===== src/rtl/ifu_ar_grant_arbiter.sv =====
// -----------------------------------------------------------------------------
// ifu_ar_grant_arbiter
//
// Round-robin grant arbiter sharing the arbiter-side AXI write path between the
// IFU (requester 0) and the other fill requesters (weight/feature loaders).
// One registered one-hot grant is issued and held until the owner releases it
// by pulsing done[owner] or dropping req[owner]. Every release is followed by a
// single turnaround cycle with no grant. Arbitration runs in that turnaround
// cycle, so a waiting requester sees its grant two cycles after the done pulse.
//
// Optional feature (compile-time macro): ARB_TIMEOUT_EN
//   defined   : a grant still held when hold_cnt reaches MAX_HOLD-1 is revoked
//               like a normal release and timeout_irq pulses for one cycle,
//               coincident with grant falling.
//   undefined : no watchdog, grants are held indefinitely, timeout_irq stays 0.
//
// Ports
//   clk          in   system clock, rising edge
//   rstn         in   asynchronous reset, ACTIVE HIGH (name kept from codebase)
//   req          in   [NUM_REQ]   per-requester level request, bit 0 = IFU
//   done         in   [NUM_REQ]   per-requester release pulse, owner bit only
//   grant        out  [NUM_REQ]   registered one-hot grant, bit 0 = IFU
//   grant_id     out  [ID_WIDTH]  binary index of current owner, 0 when idle
//   busy         out              a grant is held
//   hold_cnt     out  [CNT_WIDTH] cycles held by the current owner, saturating
//   timeout_irq  out              one-cycle watchdog revoke pulse
//
// FSM
//   state     | meaning
//   ----------+-----------------------------------------------------------
//   S_IDLE    | no grant, arbitrate every cycle
//   S_GRANT   | grant held by grant_id, count hold cycles, watch for release
//   S_RELEASE | one-cycle turnaround with grant low, arbitrate for next owner
// -----------------------------------------------------------------------------
module ifu_ar_grant_arbiter #(
  parameter int NUM_REQ   = 4,
  parameter int ID_WIDTH  = 2,
  parameter int MAX_HOLD  = 256,
  parameter int CNT_WIDTH = 16
) (
  input  logic                 clk,
  input  logic                 rstn,
  input  logic [NUM_REQ-1:0]   req,
  input  logic [NUM_REQ-1:0]   done,
  output logic [NUM_REQ-1:0]   grant,
  output logic [ID_WIDTH-1:0]  grant_id,
  output logic                 busy,
  output logic [CNT_WIDTH-1:0] hold_cnt,
  output logic                 timeout_irq
);

  typedef enum logic [1:0] {
    S_IDLE    = 2'd0,
    S_GRANT   = 2'd1,
    S_RELEASE = 2'd2
  } state_t;

  localparam logic [ID_WIDTH-1:0] LAST_IDX = ID_WIDTH'(NUM_REQ - 1);
  localparam logic [NUM_REQ-1:0]  ONE_HOT0 = NUM_REQ'(1);

  state_t               state_q;
  state_t               state_d;
  logic [ID_WIDTH-1:0]  last_ptr_q;
  logic [ID_WIDTH-1:0]  last_ptr_d;

  logic [NUM_REQ-1:0]   grant_d;
  logic [ID_WIDTH-1:0]  grant_id_d;
  logic                 busy_d;
  logic [CNT_WIDTH-1:0] hold_cnt_d;
  logic                 timeout_d;

  logic                 pick_valid;
  logic [ID_WIDTH-1:0]  pick_idx;
  logic                 owner_done;
  logic                 owner_drop;
  logic                 wd_hit;
  logic                 release_evt;

  // ---------------------------------------------------------------------------
  // Round-robin pick: scan upward from last_ptr+1, wrapping at NUM_REQ-1, and
  // take the first requester found. The wrap is explicit so NUM_REQ need not be
  // a power of two.
  // ---------------------------------------------------------------------------
  always_comb begin
    logic [ID_WIDTH-1:0] cand;
    pick_valid = 1'b0;
    pick_idx   = '0;
    cand       = (last_ptr_q == LAST_IDX) ? '0 : last_ptr_q + 1'b1;
    for (int i = 0; i < NUM_REQ; i++) begin
      if (!pick_valid && req[cand]) begin
        pick_valid = 1'b1;
        pick_idx   = cand;
      end
      cand = (cand == LAST_IDX) ? '0 : cand + 1'b1;
    end
  end

  // Only the owner's own bits matter; everyone else's done/req are ignored
  // while a grant is held, so there is no preemption.
  assign owner_done = done[grant_id];
  assign owner_drop = ~req[grant_id];

`ifdef ARB_TIMEOUT_EN
  localparam logic [CNT_WIDTH-1:0] WD_LAST = CNT_WIDTH'(MAX_HOLD - 1);
  assign wd_hit = (hold_cnt == WD_LAST);
`else
  assign wd_hit = 1'b0;
`endif

  assign release_evt = owner_done | owner_drop | wd_hit;

  // ---------------------------------------------------------------------------
  // State register
  // ---------------------------------------------------------------------------
  always_ff @(posedge clk or posedge rstn) begin
    if (rstn) begin
      state_q <= S_IDLE;
    end else begin
      state_q <= state_d;
    end
  end

  // ---------------------------------------------------------------------------
  // Next-state logic
  // ---------------------------------------------------------------------------
  always_comb begin
    state_d = state_q;
    case (state_q)
      S_IDLE: begin
        if (pick_valid) state_d = S_GRANT;
      end
      S_GRANT: begin
        if (release_evt) state_d = S_RELEASE;
      end
      S_RELEASE: begin
        state_d = pick_valid ? S_GRANT : S_IDLE;
      end
      default: state_d = S_IDLE;
    endcase
  end

  // ---------------------------------------------------------------------------
  // Output / datapath next values. All outputs are registered below so the
  // grant seen by requesters is glitch-free.
  // ---------------------------------------------------------------------------
  always_comb begin
    grant_d    = grant;
    grant_id_d = grant_id;
    busy_d     = busy;
    hold_cnt_d = hold_cnt;
    last_ptr_d = last_ptr_q;
    timeout_d  = 1'b0;
    case (state_q)
      S_IDLE, S_RELEASE: begin
        // last_ptr already holds the previous owner here, so the turnaround
        // cycle arbitrates with the updated pointer.
        if (pick_valid) begin
          grant_d    = ONE_HOT0 << pick_idx;
          grant_id_d = pick_idx;
          busy_d     = 1'b1;
        end else begin
          grant_d    = '0;
          grant_id_d = '0;
          busy_d     = 1'b0;
        end
        hold_cnt_d = '0;
      end
      S_GRANT: begin
        if (release_evt) begin
          grant_d    = '0;
          grant_id_d = '0;
          busy_d     = 1'b0;
          hold_cnt_d = '0;
          last_ptr_d = grant_id;
          // A watchdog revoke only counts as a timeout when the owner did not
          // release on its own in the same cycle.
          timeout_d  = wd_hit & ~owner_done & ~owner_drop;
        end else if (hold_cnt != '1) begin
          hold_cnt_d = hold_cnt + 1'b1;
        end
      end
      default: begin
        grant_d    = '0;
        grant_id_d = '0;
        busy_d     = 1'b0;
        hold_cnt_d = '0;
      end
    endcase
  end

  // ---------------------------------------------------------------------------
  // Output and pointer registers. Pointer resets to the last index so that
  // requester 0 (the IFU) wins the first arbitration.
  // ---------------------------------------------------------------------------
  always_ff @(posedge clk or posedge rstn) begin
    if (rstn) begin
      grant       <= '0;
      grant_id    <= '0;
      busy        <= 1'b0;
      hold_cnt    <= '0;
      timeout_irq <= 1'b0;
      last_ptr_q  <= LAST_IDX;
    end else begin
      grant       <= grant_d;
      grant_id    <= grant_id_d;
      busy        <= busy_d;
      hold_cnt    <= hold_cnt_d;
      timeout_irq <= timeout_d;
      last_ptr_q  <= last_ptr_d;
    end
  end

  // ---------------------------------------------------------------------------
  // Structural invariants of the grant outputs.
  // ---------------------------------------------------------------------------
  a_grant_onehot0 : assert property (@(posedge clk) disable iff (rstn)
    $onehot0(grant));

  a_busy_matches_grant : assert property (@(posedge clk) disable iff (rstn)
    busy == (|grant));

  a_id_matches_grant : assert property (@(posedge clk) disable iff (rstn)
    busy |-> (grant == (ONE_HOT0 << grant_id)));

  a_idle_id_zero : assert property (@(posedge clk) disable iff (rstn)
    !busy |-> (grant_id == '0));

  a_irq_with_release : assert property (@(posedge clk) disable iff (rstn)
    timeout_irq |-> !busy);

endmodule


===== config.mk =====
export PLATFORM = asap7
export DESIGN_NAME = ifu_ar_grant_arbiter
export DESIGN_NICKNAME = d
export VERILOG_FILES = /design/src/rtl/ifu_ar_grant_arbiter.sv
export SDC_FILE = /design/constraint.sdc
export NUM_CORES = 1
export LEC_CHECK = 0
export BUFFER_PORTS_ARGS = -buffer_cell BUFx2_ASAP7_75t_R
export CAP_MARGIN = 20
export CORE_AREA = 1 1 9.6 7.3
export CORNER = BC
export CTS_CLUSTER_DIAMETER = 50
export CTS_CLUSTER_SIZE = 10
export DETAILED_ROUTE_END_ITERATION = 16
export DIE_AREA = 0 0 10.6 8.3
export PLACE_DENSITY = 0.75
export SLEW_MARGIN = 15
export SYNTH_ARGS = -nofsm -noshare
export SYNTH_HDL_FRONTEND = slang
export SYNTH_SLANG_ARGS = --single-unit

===== constraint.sdc =====
# times in ps, capacitances in fF
create_clock -name clk -period 623 [get_ports clk]
set_clock_uncertainty 5 [all_clocks]
set_input_delay 62.3 -clock clk [delete_from_list [all_inputs] [get_ports clk]]
set_output_delay 62.3 -clock clk [all_outputs]
set_load 0.5 [all_outputs]

# After elaboration in Yosys (flattened, before gate mapping)
# Cells that the tools add are included.
dict set report classes {
  add_sub_neg 5
  magnitude_cmp 5
  eq_ne 10
  shift 1
  n_mux 40
  bitwise 2
  n_reduce_logical 10
}
# operator count
set ops {}
lappend ops {{16-bit two-way mux} 3}
lappend ops {{2-bit two-way mux} 12}
lappend ops {{16-bit by 1-bit adder with 16-bit output, second input constant} 1}
lappend ops {{16-bit inequality test, second input constant} 1}
lappend ops {{2-bit by 3-bit < comparator with 1-bit output, second input constant} 5}
lappend ops {{1-bit two-way mux} 13}
lappend ops {{1-bit binary-select mux with 2-bit select} 6}
lappend ops {{2-bit equality test, second input constant} 5}
lappend ops {{2-bit by 1-bit adder with 2-bit output, second input constant} 4}
lappend ops {{4-bit two-way mux} 2}
lappend ops {{4-bit one-hot mux with 2 select lines} 1}
lappend ops {{2-bit one-hot mux with 3 select lines} 1}
lappend ops {{2-bit inequality test, second input constant} 2}
lappend ops {{2-bit one-hot mux with 2 select lines} 1}
lappend ops {{2-bit AND reduction} 2}
lappend ops {{1-bit by 2-bit left shift with 4-bit output, first input constant} 1}
lappend ops {{1-bit logical AND} 3}
lappend ops {{1-bit zero test} 3}
lappend ops {{3-bit inequality test, second input constant} 1}
lappend ops {{2-bit by 1-bit equality test with 1-bit output, second input constant} 1}
lappend ops {{2-bit zero test} 1}
lappend ops {{1-bit one-hot mux with 2 select lines} 1}
lappend ops {{2-bit OR reduction} 1}
lappend ops {{1-bit NOT} 1}
lappend ops {{1-bit OR} 1}
dict set report word_totals {
  ff_bits 27
  input_bits 10
  out_inout_bits 24
  wordCells 79
}

# Logic depth before layout (Yosys ltp)
# Gate-level depths: netlist of run 1.
dict set report logic_depth {
  depth_word 17
  mapped_depth 7
  mapped_depth_nobuf 5
}

# Least setup slack after synthesis of run 1
# OpenSTA, ideal clock, no wires.
dict set report synth_path {
  path_type {register to register}
  startpoint {reg hold_cnt[0]}
  endpoint {reg hold_cnt[4]}
  arrival_ps 189.3
  slack_ps 413.8
  path_stages_with_launch 8
  path_buffers 2
  period_less_slack_ps 209.2
  path_cell_list {DFFASRHQNx1 OR4x2 OR3x1 BUFx6f NOR2x1 BUFx3 OR3x1 AND3x1}
}
dict set report synth_between {
  elab_chain_len 4
  elab_cells_between_ends 6
  cone_classes {add/sub (1); eq/ne (2); mux (3)}
}
# element line_no
set synth_lines {}
lappend synth_lines {{from (decl)} 48} ;# output logic [CNT_WIDTH-1:0] hold_cnt,
lappend synth_lines {{from (signal assigned)} 207} ;# hold_cnt <= hold_cnt_d;
lappend synth_lines {{16-bit by 1-bit adder with 16-bit output} 179} ;# hold_cnt_d = hold_cnt + 1'b1;
lappend synth_lines {{16-bit two-way mux} 178} ;# end else if (hold_cnt != '1) begin
lappend synth_lines {{16-bit two-way mux} 169} ;# if (release_evt) begin
lappend synth_lines {{16-bit two-way mux} 153} ;# case (state_q)
# Parallel ways exist; a longest one is shown, timed or not. The select of a mux whose other input is x is not followed.
# A chain may end at the register's enable or synchronous reset.

# Worst setup path after layout of run 1
# Same ends and word-level chain as after synthesis.

==> results.toml, run 1 <==
[flow_run]
drv_cap = 0

[power_and_ir_drop]
p_per_area_nw_per_um2 = 7510
intPower_w = 0.000123
ir_worst_vdd_mv = 2.24
p_switching_w = 0.0000751
seq_power_share_pct = 39.7
power_frac_clock_pct = 18.6
p_leak_nw = 11.9
swShare_pct = 37.8
power_w = 0.000198
combPwrFrac_pct = 41.7

[routing]
routedWlPerCell_um = 1.50
vias = 1540
m4_length_um = 29
dr_wl_m3_um = 170
viasPerCell = 5.95
drt_iter0_drc = 25
wl_m2_um = 168
wirelength_um = 389
drc_errors = 0
ant_nets = 0
drt_pre_antenna_iters = 3

[clock_tree]
cts_resized = 0
holdBufCountCts = 0
root_buffer = "BUFx2"
cts_buffers = 3
cts_buffer_depth = 2
clk_pin_slew_ps = 34
clock_latency_ps = 38
clock-sinks = 27
cts_tree = "built"
cts_setup_buffers = 0
htreeDepth = 1

[cells_and_area]
regArea_um2 = 10.2
multiInputGateArea_um2 = 9.29
fill_cells = 300
instances_no_fill = 259
nets = 224
stdcell_area_um2 = 26.4
antenna_cells = 0
drive_gt1_share_pct = 31.9
area_growth_pct = 21.8

[sta]
period_needed_ps = 236
rsz0062_at_grt = "no"
setup_ws_ps = 387
max_slew.worst_pin.slew_ps = 172
finalMaxSlewViolations = 0
fin_crit_sh_pct = 37.9
setup_viol = 0
finalSetupTns_ps = 0
fmax_ghz = 4.23
hold_viol = 0
max-slew-margin-rel_pct = 46.3

[synth]
yosysWarnings = 1
syn_area_um2 = 21.7
synth_top_area_share_pct = 47.2
synth_ff_type = "DFFASRHQNx1"
ys_seq_elements = 27
synth_cells = 157
synthArstFlopShare_pct = 100
yosys.area.top_type = "DFFASRHQNx1"
synth_area_leaders = "DFFASRHQNx1 47%, INVx1 6.9%, OA211x2 3.8%, OAI21x1 3.8%, AND3x1 3.2%"
synthTopCellsByCount = "34 x INVx1, 27 x DFFASRHQNx1, 8 x AND3x1, 8 x OR3x1"
synth.distinct_cells = 32
synth_most_common_cell = "INVx1"
avgSynthCellArea_um2 = 0.138
seq_area_frac_synth_pct = 47.2

[grt]
grt_pass1_wl_um = 652
grt_pass1_vias = 1488
grt_max_degree = 28
grt-ovfl-total = 0
grtUsageTotal_pct = 5.67

[die]
dieArea_um2 = 88.0
die_x_um = 10.6
die_y_um = 8.30
pin_count = 34
start_util_pct = 40.9
core_um2 = 53.0
std_cell_rows = 23

[min_path]
min_from = "grant[1]"
min_path_type = "register to register"

[worst_setup_path]
cp-start-kind = "register"
end_kind = "register"
cp-startpoint = "hold_cnt[0]"
cp.required_ps = 646
r2r-start = "hold_cnt[0]"
cp.arrival_ps = 259
crit_fanout = 11
crit_type = "register to register"

[place]
place.port_buffers = 32
gp_congestion = 0.504
dpl.hpwl_um = 298
placed_area_um2 = 26.0
place_inst = 255
preCtsSetupSlack_ps = 378

[run_status]
status = "completed"
-- power groups by stage --
stage	registers (W)	logic (W)	clock network (W)
after detailed placement	0.0000801	0.0000831	0
after floorplan	0.0000783	0.0000670	0
after global placement	0.0000800	0.0000825	0
after global routing	0.0000797	0.0000879	0.0000396
after CTS	0.0000786	0.0000834	0.0000381
final	0.0000787	0.0000828	0.0000370
-- final timing paths --
kind                                 end  slack [ps]  depth (start not counted)
min in group asynchronous    hold_cnt[2]          57                          2
max                          hold_cnt[4]         387                          5
max reg2reg                  hold_cnt[4]         387                          5
min reg2reg                     grant[1]          42                          2
min                             grant[1]          42                          2
max in group asynchronous  last_ptr_q[1]         496                          2
-- cells in the final DEF, fill, tap and decap left out, types with 2 or more instances in the layout --
| cell type | count |
|---|---|
| BUFx2 | 35 |
| INVx1 | 34 |
| DFFASRHQNx1 | 27 |
| TIEHIx1 | 27 |
| AND3x1 | 8 |
| OR3x1 | 8 |
| OA211x2 | 7 |
| NOR2x1 | 7 |
| OAI21x1 | 7 |
| AND2x2 | 6 |
| AO21x1 | 5 |
| NAND2x1 | 5 |
| AO32x1 | 5 |
| OR4x2 | 4 |
| OA21x2 | 4 |
| OR2x2 | 4 |
| AO22x1 | 3 |
| OR4x1 | 2 |
| XNOR2x2 | 2 |
| AO221x1 | 2 |
-- worst max-delay path, stage by stage, from the launching register on --
cell	delay, ps
DFFASRHQNx1	58
OR4x2	45
OR3x1	40
NOR2x1	37
OR3x1	20
AND3x1	18
-- cells by family after synthesis --
group / share of synthesized area, %
flops: 47.2
buf+inv: 9.61
xor+xnor: 3.02
compound gates: 19.8
simple gates: 20.0
other cells: 0.403
-- through the flow --
step | util (%) | hold WS [ps]
after floorplan | - | 39.9
final | 49.9 | 41.8
after global placement | 49.0 | 41.5
after CTS | 49.9 | 42.7
after global routing | 49.9 | 43.8
after detailed placement | 49.0 | 42.1
-- state kept, by name (all words and copies together) (netlist names) --
signal and count:
hold_cnt 16, grant 4, grant_id 2, last_ptr_q 2, state_q 2, busy 1
-- layout make-up --
cell class	count	area share (%)
repair buffers	32	8.83
tie cells	28	4.64
flip-flops and latches	27	38.7
clock buffers	4	1.71
well taps	46	5.08
multi-input cells	87	35.2
inverters	35	5.85
-- layer usage --
layer	share of wire, %	GRT usage (%)	up-vias
M1	-	-	604
M2	43	13.9	837
M3	44	10.2	74
M4	7.5	1.44	25
M5	5.4	2.46	0
M6	0	0	0
M7	0	0	-
(Power assumes the default switching activity.)
==> inputs of run 2 (changes only) <==
Settings changed: PLACE_DENSITY 0.75 to 0.77.
Clock period 623 ps to 200 ps, I/O delays scaled along.
==> results.toml, run 2 (synthesis results as in run 1) <==
[run_status]
status = "completed"

[cells_and_area]
layout_commonest_cell = "BUFx2"
largest_register_ffs = 16
area_growth_pct = 30.8
drive_gt1_share_pct = 39.0
nets = 247
layout_common_cells = "36 x BUFx2, 34 x INVx1, 27 x DFFASRHQNx1, 27 x TIEHIx1, 21 x BUFx3"
regMostFlops = "hold_cnt"
top_regs = "hold_cnt x16, grant x4"
antenna_cells = 0
fill_cells = 299

[worst_setup_path]
cp-startpoint = "hold_cnt[2]"
cp.arrival_ps = 216
reg2reg_to = "hold_cnt[14]"
r2r_cells = 5
crit_fanout = 5
r2r_setup_slack_ps = 6
end_kind = "register"
cp.required_ps = 222
crit_type = "register to register"
r2r-start = "hold_cnt[2]"
cp-start-kind = "register"

[die]
start_util_pct = 40.9
dieArea_um2 = 88.0
pin_count = 34
die_x_um = 10.6
std_cell_rows = 23
core_um2 = 53.0
die_y_um = 8.30

[sta]
period_needed_ps = 194
fmax_ghz = 5.16
finalMaxSlewViolations = 0
rsz0062_at_grt = "no"
fin_crit_sh_pct = 97.0
max-slew-margin-rel_pct = 78.8
setup_ws_ps = 6.02
holdWs_ps = 3.22
max_slew.worst_pin.slew_ps = 67.8
setup_viol = 0
hold_viol = 0

[routing]
wirelength_um = 408
drt_pre_antenna_iters = 2
drt_iter0_drc = 41
drc_errors = 0
wl_m2_um = 152
routedWlPerCell_um = 1.45
dr_wl_m3_um = 181
vias = 1666
m4_length_um = 56
ant_nets = 0
viasPerCell = 5.91

[clock_tree]
clk_pin_slew_ps = 32
cts_buffers = 3
root_buffer = "BUFx2"
cts_buffer_depth = 2
htreeDepth = 1
clock-sinks = 27
cts_tree = "built"
clock_latency_ps = 39

[min_path]
min_path_type = "input port to asynchronous set/reset pin"

[power_and_ir_drop]
p_per_area_nw_per_um2 = 22000
ir_worst_vdd_mv = 6.87
p_leak_nw = 14.9

[grt]
grt-ovfl-total = 0
grt_pass1_wl_um = 685
grt_pass1_vias = 1582
grtUsageTotal_pct = 5.98
grt_max_degree = 28

[place]
dpl.hpwl_um = 330
place.port_buffers = 32
preCtsSetupSlack_ps = 9.43
gp_congestion = 0.534

[flow_run]
drv_cap = 0
## run 2: changes by cell type in the layout (fill, tap and decap cells not counted)
cell    delta
BUFx6f     +1
NOR2x1     -1
NOR2x2     +1
BUFx3     +21
BUFx12     -1
BUFx2      +1
INVx4      +1
## run 2: through the flow
| step | instance area [um2] | utilization [%] | total power (W) | TNS (ps) | std cells |
|---|---|---|---|---|---|
| global route | 28.4 | 53.6 | 0.000648 | 0 | 282 |
| CTS | 28.4 | 53.6 | 0.000627 | 0 | 282 |
| floorplan | 22.9 | - | 0.000453 | -14.2 | 183 |
| global placement | 28.0 | 52.9 | 0.000541 | 0 | 277 |
| detailed placement | 28.0 | 52.9 | 0.000543 | 0 | 277 |
| finish | 28.4 | 53.6 | 0.000623 | 0 | 282 |
## run 2: final cells by class
type	count	area, um2	area share, %
sequential	27	10.2	36.1
multi-input combinational	87	9.35	32.9
timing repair buffer	55	4.39	15.5
inverter	35	1.55	5.44
tap	46	1.34	4.73
tie	28	1.22	4.31
clock buffer	3	0.219	0.770
clock inverter	1	0.0875	0.308
## run 2: repair_timing
item / CTS / global route
hold buffers: 1 / 0
hold endpoints to repair: 25 / 0
setup buffers: 0 / 0
gates resized for setup: 0 / 0
## run 2: critical path, cell delays in order, from the launching register on
cell         delay [ps]
DFFASRHQNx1          48
OR4x2                34
OR3x1                33
OR3x1                32
OAI21x1              11
AND3x2               20
## run 2: report_power, final
group	switching [W]	total [W]	internal, W
logic	0.000150	0.000299	0.000148
clock network	0.0000629	0.0000871	0.0000242
registers	0.0000290	0.000238	0.000209
total	0.000242	0.000623	0.000381
## run 2: worst max-delay path by stage
stage / endpoint / slack, ps / cells after the start
finish: hold_cnt[14] / 6 / 5
global route: hold_cnt[14] / 0.2 / 5
CTS: hold_cnt[14] / 5 / 5
detailed placement: hold_cnt[14] / 9 / 5
global placement: hold_cnt[14] / 11 / 5
floorplan: hold_cnt[14] / -7 / 6
## run 2: per-layer routing
metal / track usage (%) / share of wire [%]
M7: 0 / 0
M4: 2.13 / 14
M6: 0 / 0
M2: 14.1 / 37
M3: 11.3 / 44
M5: 1.77 / 4.4
